### config.mk
export PLATFORM = ihp-sg13g2
export DESIGN_NAME = io_responder
export DESIGN_NICKNAME = d
export VERILOG_FILES = /design/src/rtl/lib_io.sv /design/src/rtl/io_fifo.sv /design/src/rtl/io_responder.sv
export SDC_FILE = /design/constraint.sdc
export NUM_CORES = 1
export LEC_CHECK = 0
export ABC_CLOCK_PERIOD_IN_PS = 1300
export BUFFER_PORTS_ARGS = -buffer_cell sg13g2_buf_2
export CELL_PAD_IN_SITES_DETAIL_PLACEMENT = 1
export CELL_PAD_IN_SITES_GLOBAL_PLACEMENT = 2
export CORE_UTILIZATION = 36
export DETAILED_ROUTE_END_ITERATION = 8
export GPL_ROUTABILITY_DRIVEN = 0
export GPL_TIMING_DRIVEN = 0
export HOLD_SLACK_MARGIN = 0.02
export PLACE_DENSITY = 0.8
export SYNTH_ARGS = -nofsm -noshare
export SYNTH_HDL_FRONTEND = slang
export SYNTH_SLANG_ARGS = --single-unit
### constraint.sdc
create_clock -name clk -period 1.3 [get_ports clk]
set_clock_uncertainty 0.15 [all_clocks]
set_input_delay 0.13 -clock clk [delete_from_list [all_inputs] [get_ports clk]]
set_output_delay 0.13 -clock clk [all_outputs]
set_load 0.03 [all_outputs]
### src/rtl/lib_io.sv
// Shared constants for the IO responder: byte width, output-register states
// and the r_data field layout.
package lib_io;
  localparam int BYTE_W      = 8;
  localparam int RD_BYTE_LSB = 0;
  localparam int RD_OCC_LSB  = 8;
  localparam int RD_RSV_LSB  = 16;
  localparam int RD_DROP_LSB = 24;

  typedef enum logic {
    OR_EMPTY = 1'b0,
    OR_HOLD  = 1'b1
  } oreg_state_t;
endpackage

### src/rtl/io_fifo.sv
// Byte FIFO with wrap-around pointers; the extra pointer MSB separates full
// from empty. Callers guarantee push only when not full (or popping) and pop only when not empty.
module io_fifo
  import lib_io::*;
#(
  parameter int DEPTH = 4
) (
  input  logic                     clk,
  input  logic                     reset,
  input  logic                     push,
  input  logic                     pop,
  input  logic [BYTE_W-1:0]        din,
  output logic [BYTE_W-1:0]        dout,
  output logic                     full,
  output logic                     empty,
  output logic [$clog2(DEPTH):0]   count
);
  localparam int AW = $clog2(DEPTH);

  logic [BYTE_W-1:0] mem [DEPTH];
  logic [AW:0]       wr_ptr, rd_ptr;

  always_ff @(posedge clk) begin
    if (reset) begin
      wr_ptr <= '0;
      rd_ptr <= '0;
    end else begin
      if (push) wr_ptr <= wr_ptr + 1'b1;
      if (pop)  rd_ptr <= rd_ptr + 1'b1;
    end
  end

  // Storage needs no reset: the head is only meaningful while non-empty.
  always_ff @(posedge clk) begin
    if (push && !reset) mem[wr_ptr[AW-1:0]] <= din;
  end

  assign dout  = mem[rd_ptr[AW-1:0]];
  assign count = wr_ptr - rd_ptr;
  assign empty = (wr_ptr == rd_ptr);
  assign full  = (wr_ptr[AW] != rd_ptr[AW]) && (wr_ptr[AW-1:0] == rd_ptr[AW-1:0]);
endmodule

### src/rtl/io_responder.sv
// CPU-facing IO responder: RX FIFO read via irr/ack, TX FIFO drained through a
// registered valid/ready output. Define IO_DROP_CNT_EN for the RX drop counter.
module io_responder
  import lib_io::*;
#(
  parameter int DEPTH = 4
) (
  input  logic              clk,
  input  logic              reset,
  output logic              irr,
  input  logic              ack,
  output logic [31:0]       r_data,
  input  logic              w_req,
  input  logic [31:0]       w_data,
  output logic              w_busy,
  input  logic              in_stb,
  input  logic [BYTE_W-1:0] in_data,
  output logic              out_valid,
  output logic [BYTE_W-1:0] out_data,
  input  logic              out_ready
);
  localparam int CW = $clog2(DEPTH) + 1;

  logic              rx_push, rx_pop, rx_full, rx_empty;
  logic [BYTE_W-1:0] rx_dout;
  logic [CW-1:0]     rx_count;
  logic              tx_push, tx_pop, tx_full, tx_empty;
  logic [BYTE_W-1:0] tx_dout;
  logic [CW-1:0]     tx_count;
  logic [7:0]        drop_cnt;
  logic              unused_tx;

  // A full RX still accepts a byte when the CPU frees a slot on the same edge.
  assign rx_pop  = ack && !rx_empty;
  assign rx_push = in_stb && (!rx_full || rx_pop);
  assign tx_push = w_req && !tx_full;

  io_fifo #(.DEPTH(DEPTH)) u_rx (
    .clk(clk), .reset(reset), .push(rx_push), .pop(rx_pop), .din(in_data),
    .dout(rx_dout), .full(rx_full), .empty(rx_empty), .count(rx_count)
  );

  io_fifo #(.DEPTH(DEPTH)) u_tx (
    .clk(clk), .reset(reset), .push(tx_push), .pop(tx_pop), .din(w_data[BYTE_W-1:0]),
    .dout(tx_dout), .full(tx_full), .empty(tx_empty), .count(tx_count)
  );

  assign unused_tx = ^{w_data[31:BYTE_W], tx_count};

  oreg_state_t state, state_nxt;
  logic        load;

  always_ff @(posedge clk) begin
    if (reset) state <= OR_EMPTY;
    else       state <= state_nxt;
  end

  always_comb begin
    state_nxt = state;
    load      = 1'b0;
    case (state)
      OR_EMPTY: if (!tx_empty) begin
        load      = 1'b1;
        state_nxt = OR_HOLD;
      end
      OR_HOLD: if (out_ready) begin
        if (!tx_empty) load = 1'b1;
        else           state_nxt = OR_EMPTY;
      end
      default: state_nxt = OR_EMPTY;
    endcase
  end

  always_ff @(posedge clk) begin
    if (reset)     out_data <= '0;
    else if (load) out_data <= tx_dout;
  end

  assign tx_pop    = load;
  assign out_valid = (state == OR_HOLD);

`ifdef IO_DROP_CNT_EN
  logic drop;
  assign drop = in_stb && rx_full && !rx_pop;

  always_ff @(posedge clk) begin
    if (reset)                        drop_cnt <= '0;
    else if (drop && drop_cnt != '1)  drop_cnt <= drop_cnt + 8'd1;
  end
`else
  assign drop_cnt = '0;
`endif

  assign irr    = !rx_empty;
  assign w_busy = tx_full;

  always_comb begin
    r_data = '0;
    r_data[RD_BYTE_LSB +: BYTE_W] = rx_empty ? '0 : rx_dout;
    r_data[RD_OCC_LSB  +: 8]      = 8'(rx_count);
    r_data[RD_DROP_LSB +: 8]      = drop_cnt;
  end
endmodule
==> results of run 1 <==
==> cell families after synthesis <==
kind of cell | Yosys count | share of synthesized area [%]
and+or+nand+nor | 73 | 9.70
DFF | 87 | 55.2
xor gates and xnor gates | 10 | 1.88
muxes | 86 | 24.3
other | 2 | 0.188
AOI/OAI and AO/OA | 29 | 3.40
buffers and inverters | 47 | 5.35
==> critical path, stage by stage, from the launching register on <==
cell and delay, ns:
sg13g2_dfrbpq_2 0.19, sg13g2_buf_8 0.08, sg13g2_xnor2_1 0.09, sg13g2_nand3b_1 0.16
sg13g2_buf_8 0.12, sg13g2_buf_16 0.07, sg13g2_and2_2 0.09, sg13g2_buf_8 0.08
==> cell usage after synthesis (all sizes together) <==
master  instances  area, sq um
dfrbpq         87         4260
a21oi          15          136
buf            41          381
nor2b           8         72.6
or4             2         29.0
nand4           1         10.9
or3             4         50.8
nand3b          1         12.7
nor3            6         68.9
inv             6         32.7
or2             1         9.07
tielo           1         7.26
nand2           6         43.5
nand3          13          118
mux2           70         1270
o21ai          14          127
nor2            6         43.5
nand2b          7         63.5
and3            2         25.4
xnor2           7          102
nor4            7          120
and2            9         81.6
tiehi           1         7.26
mux4           16          610
xor2            3         43.5
==> power by group <==
group / internal (mW) / switching, mW
registers: 4.63 / 0.292
clock network: 1.86 / 0.877
logic: 1.18 / 0.915
total: 7.68 / 2.08
==> per-stage QoR <==
step           utilization [%]  setup WS [ns]  area, sq um
2_1_floorplan                -         -0.205         8520
3_3_place_gp              42.5         -0.369         8900
3_5_place_dp              43.0         -0.677         9020
4_1_cts                   51.2         -0.222        10700
5_1_grt                   51.4         -0.235        10800
6_report                  51.4         -0.162        10800
==> final cells by class <==
class | count | area (sq um)
repair buffers | 113 | 1510
fillers | 1301 | 10200
inverters | 6 | 32.7
tie cells | 108 | 784
clock inverters | 9 | 49.0
multi-input cells | 198 | 3050
plain buffers | 36 | 319
clock buffers | 17 | 749
flip-flops and latches | 87 | 4280
==> repair_timing <==
item	CTS	global route
resized for setup	65	14
pin swaps	12	8
endpoints found under the hold margin	75	0
endpoints found under the setup margin	98	93
setup buffers	31	12
hold buffers	19	0
==> sequential cells by signal (all words and copies together), names as in the netlist, named ones only <==
name and flops:
u_tx.mem 32, u_rx.wr_ptr 3, u_tx.rd_ptr 3, out_valid 1, u_rx.mem 32, out_data 8, u_rx.rd_ptr 3, u_tx.wr_ptr 3
==> worst max path at each step <==
| stage | end |
|---|---|
| global placement | u_tx.mem[2][7] |
| floorplan | u_rx.mem[0][0] |
| CTS | r_data[1] |
| global route | r_data[1] |
| finish | r_data[1] |
| detailed placement | u_rx.mem[1][1] |
==> per-layer routing <==
| metal | vias to the layer above | track usage (%) |
|---|---|---|
| Metal5 | - | 0 |
| Metal2 | 1347 | 17.0 |
| Metal3 | 15 | 9.30 |
| Metal1 | 1629 | - |
| Metal4 | 0 | 0 |
==> results summary, run 1 <==
The peak fanout along the critical path is 8. The number of sinks driven by the clock tree came out at 87. In this run the critical register-to-register path is captured at u_rx.mem[3][6]. The average instance area after synthesis is 23.1 sq um.

The final reports fail on max-fanout violations, negative setup slack. The library cell used most frequently in the layout, excluding fill and tap cells, is sg13g2_tiehi. The number of antenna-violating nets in the routed design came out at 0. The pre-antenna-repair detailed-routing pass consisted of 4 iterations. In the detailed route, the total length drawn on Metal3 is 5990 microns.

The startpoint identified for the worst register-to-register timing path is u_rx.wr_ptr[1]. Dividing the detail-routed wire length by the instance count gives 26.5 microns. The first routing iteration left 98 violations. Summed over all nets, wire length on Metal4 after detailed routing comes to 37 microns.

The number of max-fanout violations in the final report came out at 1. In this run the worst hold path is classified as input pin to flip-flop. The fraction of layout cells with a size suffix above 1 is 19.5%.

In this run the vertical extent of the chip is 182 microns. VDD sags by at most 7400 uV. The tool flagged a number of max-cap violations equal to 0. The H-tree depth came out at 4. The tap cell instance count is 0. The floorplan has 38 rows. Input and output buffers added on the ports amount to 42. The post-layout instance count excluding filler cells came out at 574. The total wire length after detailed routing is 15200 microns. The final hold violation count is 0. The worst register-to-register path has a depth of 9. On the final layout, the worst hold slack is 0.0523 ns. The depth of the worst hold-timing path is 4. The clock slew at the register clock pins of the worst setup and hold paths came out at 0.03 ns. The startpoint identified for the worst hold timing path is out_ready. Compared with the post-synthesis result, the final layout area differs by 39.4%.

Dividing the final minimum period by the clock period gives 112%. The worst setup path is captured at an output pin. The total power after layout is 9.76 mW.

The die footprint came out at 32900 sq um. The terminating pin of the worst hold path is out_valid. The critical path arrival came out at 1.18 ns. The synthesized design contains 87 register bits.

For this run, design rule violations remaining after detail routing come to 0. Leaving out fill and tap cells, the most frequent cells in the layout are sg13g2_tiehi, sg13g2_dfrbpq_1, sg13g2_mux2_1. The timing startpoint of the critical path is u_rx.wr_ptr[1]. The wire length of the first global-routing pass came out at 23500 microns. The number of max-slew violations in the final report came to 0. The I/O pin count came out at 89. By startpoint and endpoint, the worst setup path is classified as flip-flop to output pin. Once placement completed, the tool counted placed cells totaling 498. The pin count of the biggest net entering global routing is 17. The number of antenna violations at the first check in global routing is 0.

The flow ran to the end, but the final reports show violations. The clock latency on the worst-skew pair came out at 0.30 ns. The fmax came out at 684 MHz. The count of different cell masters after synthesis is 29. The total grt overflow came out at 0.

Setup violations remaining at the end of the flow were counted as 45. The detailed-route via count came out at 2991. Dividing total power by cell area gives a power density of 906 nW/um^2. The CTS tree is done. The count of antenna diodes in the layout is 0. The top layer used by detailed routing is Metal4. Once the floorplan was initialized, standard cells occupied 36.9% of the core. The sum of negative setup slack came out at -4.71 ns.

Setup repair after global routing could not meet its margin everywhere. In the final routing, the length of wire on Metal2 measures 9190 microns. The post-synth design cell area is 7730 sq um. The reg2reg setup slack is -0.14 ns. The cell count after synthesis came out at 334. The via count of the first global-routing pass came out at 3333. Sequential cells were found to cover 55.2% of the synthesized design area.

The horizontal die dimension is 182 microns. The buffer depth of the longest clock path is 2. The setup slack after layout is -0.162 ns.

The number of nets in the layout is 613. The aggregate global-route resource usage is 6.34%. For this run, the number of Yosys warnings is 1. The final period demand of the worst path is 1.46 ns. The CTS buffer count is 17. The floorplan step defined a core boundary enclosing 21000 sq um. The number of vias per cell after detailed routing is 5.21. The half-perimeter wire length after placement came out at 10500 microns. The relative max-transition margin came out at 89.6%.

The element type at the critical path start is a flip-flop. The transition time at the pin with the least slew margin is 0.262 ns. The endpoint required time on the critical path came out at 1.02 ns. The cell chosen for the clock root is sg13g2_buf_8. The cell leakage power is 674 nW.
Note: power is estimated with default switching activity, not from simulation.
==> run 2, diff against run 1 <==
Settings changed: ABC_CLOCK_PERIOD_IN_PS 1300 to 1290, HOLD_SLACK_MARGIN 0.02 to default, PLACE_DENSITY 0.8 to 0.77.
Clock period 1.3 ns to 1.29 ns, I/O delays scaled along.
==> results summary, run 2 (synthesis results as in run 1) <==
The number of antenna violations at the first check in global routing came out at 0 (unchanged). The horizontal die dimension was 182 microns (unchanged). The number of antenna-violating nets in the routed design is 0 (unchanged). The endpoint required time on the critical path came to 1.31 ns (was 1.02 ns). The I/O pin count is 89 (unchanged).

The placement row count was 38 (unchanged). The fraction of layout cells with a size suffix above 1 is 20.5% (was 19.5%). The count of endpoints failing setup in the final report is 61 (was 45). The worst-case setup slack after placement is -0.684 ns (was -0.677 ns). The core footprint is 21000 sq um (unchanged). The clock slew at the register clock pins of the worst setup and hold paths came to 0.03 ns (about the same). The via count of the first global-routing pass came out at 3365 (was 3333). The power per standard cell area is 906 nW/um^2 (about the same). The aggregate global-route resource usage came out at 6.24% (was 6.34%). The die span in y came out at 182 microns (unchanged).

The number of filler cells placed in the layout is 1331 (was 1301). The post-detailed-route wirelength per cell was 26.2 microns (was 26.5 microns). The relative max-transition margin came out at 89.0% (was 89.6%). The max-cap violation count is 0 (unchanged).

Most frequent cells in the layout: sg13g2_tiehi, sg13g2_dfrbpq_1, sg13g2_mux2_1 (unchanged). The signed area change from the synthesized netlist to the final layout is 40.4% (was 39.4%). The number of sinks driven by the clock tree is 87 (unchanged). The utilization after layout came out at 51.8% (was 51.4%). The count of antenna diodes in the layout is 0 (unchanged). Run status: finished with violations (unchanged).

The placed cell area was 9020 sq um (unchanged). The total wire length after detailed routing is 15100 microns (was 15200 microns). The kind of capture point of the worst setup path is a flip-flop (was output pin). The half-perimeter wire length after placement was 10500 microns (about the same). The cell leakage power is 666 nW (was 674 nW). The cell chosen for the clock root is sg13g2_buf_8 (unchanged).

The total power after layout came to 9.83 mW (was 9.76 mW). The number of violations reported at the end of detailed-routing iteration 0 came out at 85 (was 98). The element type at the critical path start was a flip-flop (unchanged).

The CTS buffer count came out at 17 (unchanged). The post-layout instance count excluding filler cells came to 576 (was 574). The detailed-route via count came to 2957 (was 2991).

The final cell area excluding filler cells came to 10900 sq um (was 10800 sq um). The critical path arrival came to 1.48 ns (was 1.18 ns). The transition time at the pin with the least slew margin is 0.277 ns (was 0.262 ns). The number of design rule violations left after detail routing is 0 (unchanged). The clock latency on the worst-skew pair came out at 0.29 ns (was 0.30 ns). The post-route clock period utilization is 113%.

The path type of the worst min-delay path is input pin to flip-flop (unchanged). Unrepaired setup endpoints after global routing: true (unchanged). The sum of negative setup slack came out at -5.88 ns (was -4.71 ns).

The number of nets in the layout came out at 615 (was 613). The number of max-slew violations in the final report is 0 (unchanged). The CTS tree is done (unchanged).

The routed length on Metal3 is 5700 microns (was 5990 microns). The setup slack after layout is -0.169 ns (was -0.162 ns). Violations in the final reports: max-fanout violations, negative setup slack (unchanged). The H-tree depth is 4 (unchanged). The peak fanout along the critical path is 8 (unchanged). The placed cell count is 498 (unchanged). The final period demand of the worst path came out at 1.46 ns. The critical path start-end classification was flip-flop to flip-flop (was flip-flop to output pin). The initial standard-cell utilization of the core came out at 36.9% (unchanged). The total grt overflow came out at 0 (unchanged). The most frequent standard cell in the layout excluding fill and tap cells is sg13g2_tiehi (unchanged).

The worst-case vdd ir drop was 8350 uV (was 7400 uV). The number of iterations in the first detailed-routing pass came out at 4 (unchanged). The wire length on Metal4 came out at 50 microns (was 37 microns).

The fmax came out at 685 MHz. The wire length of the first global-routing pass came out at 23300 microns (was 23500 microns). The tap cell instance count is 0 (unchanged). The wire length on Metal2 came to 9330 microns (was 9190 microns).

The number of max-fanout violations in the final report came to 1 (unchanged). The final hold violation count came to 0 (unchanged). The buffer depth of the longest clock path came out at 2 (unchanged).

The number of vias per cell after detailed routing is 5.13 (was 5.21). The number of port buffers is 42 (unchanged). The worst hold margin is 0.0227 ns (was 0.0523 ns). The pin count of the biggest net entering global routing came to 17 (unchanged). The die footprint is 32900 sq um (unchanged).
-- run 2: cell type report --
class	instances	area [sq um]	share of cell area [%]
inverters	6	32.7	0.301
clock inverters	9	49.0	0.452
repair buffers	115	1570	14.5
multi-input cells	198	3060	28.2
plain buffers	36	330	3.04
tie cells	108	784	7.22
clock buffers	17	749	6.91
flip-flops and latches	87	4280	39.4
-- run 2: worst paths after layout --
kind / slack [ns] / endpoint / depth (start not counted) / startpoint
setup / recovery: -0.17 / u_rx.mem[1][1] / 9 / u_rx.wr_ptr[1]
setup reg to reg: -0.17 / u_rx.mem[1][1] / 9 / u_rx.wr_ptr[1]
hold / removal: 0.02 / out_valid / 4 / out_ready
hold reg to reg: 0.16 / out_data[4] / 2 / out_data[4]
-- run 2: worst max-delay path: stages (launching register included) --
cell and delay (ns):
sg13g2_dfrbpq_2 0.19, sg13g2_buf_8 0.08, sg13g2_buf_1 0.07, sg13g2_xor2_1 0.16
sg13g2_nor4_2 0.06, sg13g2_buf_2 0.10, sg13g2_or4_1 0.21, sg13g2_buf_8 0.10
sg13g2_buf_16 0.08, sg13g2_mux2_1 0.14
-- run 2: timing repair --
| action | in CTS | in global routing |
|---|---|---|
| hold buffers | 19 | 0 |
| pin swaps | 18 | 15 |
| setup endpoints to repair | 97 | 94 |
| endpoints found under the hold margin | 75 | 0 |
| setup buffers | 34 | 14 |
| resized for setup | 73 | 17 |
-- run 2: metal layers --
layer	part of all wire (%)	vias up	global-route usage, %
Metal1	-	1629	-
Metal2	62	1318	17.2
Metal3	38	10	8.78
Metal4	0.33	0	0
Metal5	0	-	0
-- run 2: where the power goes --
| part | total [mW] | internal [mW] | switching (mW) |
|---|---|---|---|
| registers | 4.96 | 4.67 | 0.292 |
| logic | 2.12 | 1.20 | 0.921 |
| clock network | 2.75 | 1.87 | 0.879 |
| total | 9.83 | 7.74 | 2.09 |
==> run 3, diff against run 2 <==
Settings changed: ABC_AREA from default to 1, CORE_UTILIZATION 36 to 33, PLACE_DENSITY 0.77 to 0.78.
==> results summary, run 3 <==
The fraction of layout cells with a size suffix above 1 came out at 26.5% (was 20.5%). The endpoint required time on the critical path is 1.33 ns (was 1.31 ns). The number of violations reported at the end of detailed-routing iteration 0 came out at 219 (was 85). The routed length on Metal3 came out at 7700 microns (was 5700 microns). The timing startpoint of the critical path is u_rx.rd_ptr[0] (was u_rx.wr_ptr[1]).

The placement row count came out at 41 (was 38). The wire length of the first global-routing pass is 29600 microns (was 23300 microns). The element type at the critical path start is a flip-flop (unchanged).

Most frequent cells in the layout: sg13g2_nand2_1, sg13g2_tiehi, sg13g2_dfrbpq_1 (was sg13g2_tiehi, sg13g2_dfrbpq_1, sg13g2_mux2_1). The aggregate global-route resource usage came out at 7.04% (was 6.24%). The clock slew at the register clock pins of the worst setup and hold paths is 0.03 ns (about the same). The capture point of the worst path is u_rx.mem[2][5] (was u_rx.mem[1][1]). The wire length on Metal2 is 11700 microns (was 9330 microns). Violations in the final reports: max-fanout violations, negative setup slack (unchanged). The count of antenna diodes in the layout is 0 (unchanged). The tap cell instance count came out at 0 (unchanged). The kind of capture point of the worst setup path was a flip-flop (unchanged). The sequential share of the synthesized area came out at 51.1% (was 55.2%). The startpoint of the most critical register-to-register path was u_rx.rd_ptr[0] (was u_rx.wr_ptr[1]). The number of antenna violations at the first check in global routing came out at 0 (unchanged). The critical path arrival came out at 1.48 ns (about the same). Run status: finished with violations (unchanged). The die footprint came out at 37600 sq um (was 32900 sq um). The final period demand of the worst path came out at 1.44 ns (was 1.46 ns). The max-cap violation count came to 0 (unchanged). The final hold violation count came out at 0 (unchanged). The fmax came out at 693 MHz (was 685 MHz). The commonest register cell after synthesis was sg13g2_dfrbpq_1 (unchanged). The CTS tree was done (unchanged). The top layer used by detailed routing was Metal4 (unchanged). The most frequent standard cell in the layout excluding fill and tap cells is sg13g2_nand2_1 (was sg13g2_tiehi). The I/O pin count was 89 (unchanged).

The number of vias per cell after detailed routing was 4.99 (was 5.13). The detailed-route via count is 4113 (was 2957). The most common cell in the netlist is sg13g2_nand2_1 (was sg13g2_dfrbpq_1).

The cell leakage power came out at 779 nW (was 666 nW). The post-synth design cell area is 8340 sq um (was 7730 sq um). The total power after layout was 10.3 mW (was 9.83 mW).

The number of port buffers is 42 (unchanged). The critical path start-end classification was flip-flop to flip-flop (unchanged). The register bit total from synthesis came out at 87 (unchanged). The number of sinks driven by the clock tree came out at 87 (unchanged). Top area cells in the synthesized netlist: sg13g2_dfrbpq_1, sg13g2_nand2_1, sg13g2_nand3_1 (was sg13g2_dfrbpq_1, sg13g2_mux2_1, sg13g2_mux4_1).

The number of max-fanout violations in the final report came to 1 (unchanged). The average instance area after synthesis came to 15.0 sq um (was 23.1 sq um). The number of max-slew violations in the final report is 0 (unchanged). The signed area change from the synthesized netlist to the final layout came to 48.3% (was 40.4%). The via count of the first global-routing pass is 4430 (was 3365). The number of design rule violations left after detail routing is 0 (unchanged). The worst reg2reg path depth is 13 (was 9). The count of different cell masters after synthesis is 25 (was 29). The power per standard cell area is 831 nW/um^2 (was 906 nW/um^2).

The total wire length after detailed routing is 19500 microns (was 15100 microns). The buffer depth of the longest clock path is 2 (unchanged). The horizontal die dimension is 194 microns (was 182 microns). Unrepaired setup endpoints after global routing: true (unchanged).

The CTS buffer count came to 17 (unchanged). The relative max-transition margin is 89.8% (was 89.0%). The H-tree depth is 4 (unchanged).

The setup slack after layout came out at -0.154 ns (was -0.169 ns). The placed cell area came to 9670 sq um (was 9020 sq um). The peak fanout along the critical path was 8 (unchanged). The total grt overflow came out at 0 (unchanged). The clock latency on the worst-skew pair was 0.32 ns (was 0.29 ns). The placed cell count came out at 729 (was 498). The path type of the worst min-delay path is input pin to flip-flop (unchanged). The number of iterations in the first detailed-routing pass came out at 4 (unchanged).

The count of endpoints failing setup in the final report came out at 60 (was 61). The post-detailed-route wirelength per cell is 23.7 microns (was 26.2 microns). The number of antenna-violating nets in the routed design is 0 (unchanged). The number of warnings reported in the yosys synthesis log came out at 1 (unchanged). Cell types with the highest counts after synthesis: sg13g2_nand2_1, sg13g2_dfrbpq_1, sg13g2_nand3_1, sg13g2_nor2_1, sg13g2_buf_1 (was sg13g2_dfrbpq_1, sg13g2_mux2_1, sg13g2_buf_1, sg13g2_mux4_1, sg13g2_a21oi_1). The cell chosen for the clock root was sg13g2_buf_8 (unchanged). The wire length on Metal4 came out at 133 microns (was 50 microns).

The cell accounting for the most synthesized area was sg13g2_dfrbpq_1 (unchanged). The transition time at the pin with the least slew margin is 0.255 ns (was 0.277 ns). The core footprint was 24500 sq um (was 21000 sq um). The initial standard-cell utilization of the core is 34.0% (was 36.9%). The number of nets in the layout is 863 (was 615). The sum of negative setup slack came to -5.81 ns (was -5.88 ns).

The capture instance of the worst register-to-register path is u_rx.mem[2][5] (was u_rx.mem[1][1]). The die span in y came out at 194 microns (was 182 microns). The post-route clock period utilization is 112% (was 113%).

The number of filler cells placed in the layout is 1678 (was 1331). The share of the synthesized area in the top cell type is 51.1% (was 55.2%). The half-perimeter wire length after placement came out at 14000 microns (was 10500 microns). The worst-case vdd ir drop was 12500 uV (was 8350 uV). The reg2reg setup slack is -0.15 ns (was -0.17 ns).

The pin count of the biggest net entering global routing came to 17 (unchanged). The final cell area excluding filler cells came to 12400 sq um (was 10900 sq um). The gate count of the mapped netlist is 557 (was 334). The post-layout instance count excluding filler cells is 824 (was 576).
run 3: per-layer routing:
| layer | track usage (%) | vias up |
|---|---|---|
| Metal5 | 0 | - |
| Metal4 | 0.0949 | 0 |
| Metal3 | 10.5 | 18 |
| Metal2 | 18.3 | 1826 |
| Metal1 | - | 2269 |
run 3: kinds of logic (layout without fill, tap and decap cells):
group,Yosys count,count (layout),synth area share (%)
other cells,2,108,0.174
buf+inv,88,249,8.89
mux,8,8,1.74
xor+xnor,13,13,2.26
compound gates,50,50,5.61
simple gates,309,309,30.2
flops,87,87,51.1
run 3: metrics by stage:
stage	worst slack, ns	hold WS (ns)	util, %
2_1_floorplan	0.0158	0.0800	-
3_3_place_gp	-0.108	0.126	38.7
3_5_place_dp	-0.295	0.129	39.4
4_1_cts	-0.176	0.00946	47.6
5_1_grt	-0.284	0.0185	50.4
6_report	-0.154	0.0655	50.4
run 3: how the worst min path moves through the flow:
stage / start / endpoint / slack (ns) / depth (start not counted)
4_1_cts: reset / u_rx.rd_ptr[2] / 0.009 / 3
2_1_floorplan: w_data[0] / u_tx.mem[2][0] / 0.08 / 2
6_report: reset / u_rx.wr_ptr[0] / 0.07 / 3
3_5_place_dp: u_rx.mem[3][5] / u_rx.mem[3][5] / 0.13 / 2
5_1_grt: reset / u_rx.mem[1][1] / 0.02 / 5
3_3_place_gp: u_rx.mem[3][2] / u_rx.mem[3][2] / 0.13 / 2
run 3: layout make-up:
type	instances	area [sq um]	area share, %
Sequential cell	87	4290	34.6
Timing Repair Buffer	143	2020	16.4
Clock buffer	17	749	6.06
Clock inverter	9	49.0	0.396
Inverter	33	189	1.53
Tie cell	108	784	6.34
Buffer	47	597	4.82
Multi-Input combinational cell	380	3690	29.9
run 3: critical path: stages, from the launching register on:
cell and delay, ns:
sg13g2_dfrbpq_2 0.19, sg13g2_xnor2_1 0.11, sg13g2_buf_1 0.09, sg13g2_nand2_2 0.03, sg13g2_buf_1 0.07, sg13g2_buf_2 0.08, sg13g2_nor2_2 0.04, sg13g2_nor2_2 0.06
sg13g2_buf_2 0.09, sg13g2_nand2b_1 0.08, sg13g2_buf_8 0.10, sg13g2_buf_16 0.07, sg13g2_buf_16 0.07, sg13g2_o21ai_1 0.08
run 3: timing repair:
| item | 4_1_cts | 5_1_grt |
|---|---|---|
| gates resized for setup | 107 | 99 |
| pin swaps | 20 | 29 |
| endpoints found under the hold margin | 73 | 3 |
| setup buffers | 42 | 23 |
| setup endpoints to repair | 92 | 94 |
| hold buffers | 19 | 2 |
run 3: power by group:
group | switching [mW] | internal [mW] | total (mW)
Combinational | 1.38 | 1.34 | 2.73
Sequential | 0.256 | 4.54 | 4.80
Clock | 0.878 | 1.88 | 2.76
Total | 2.52 | 7.77 | 10.3
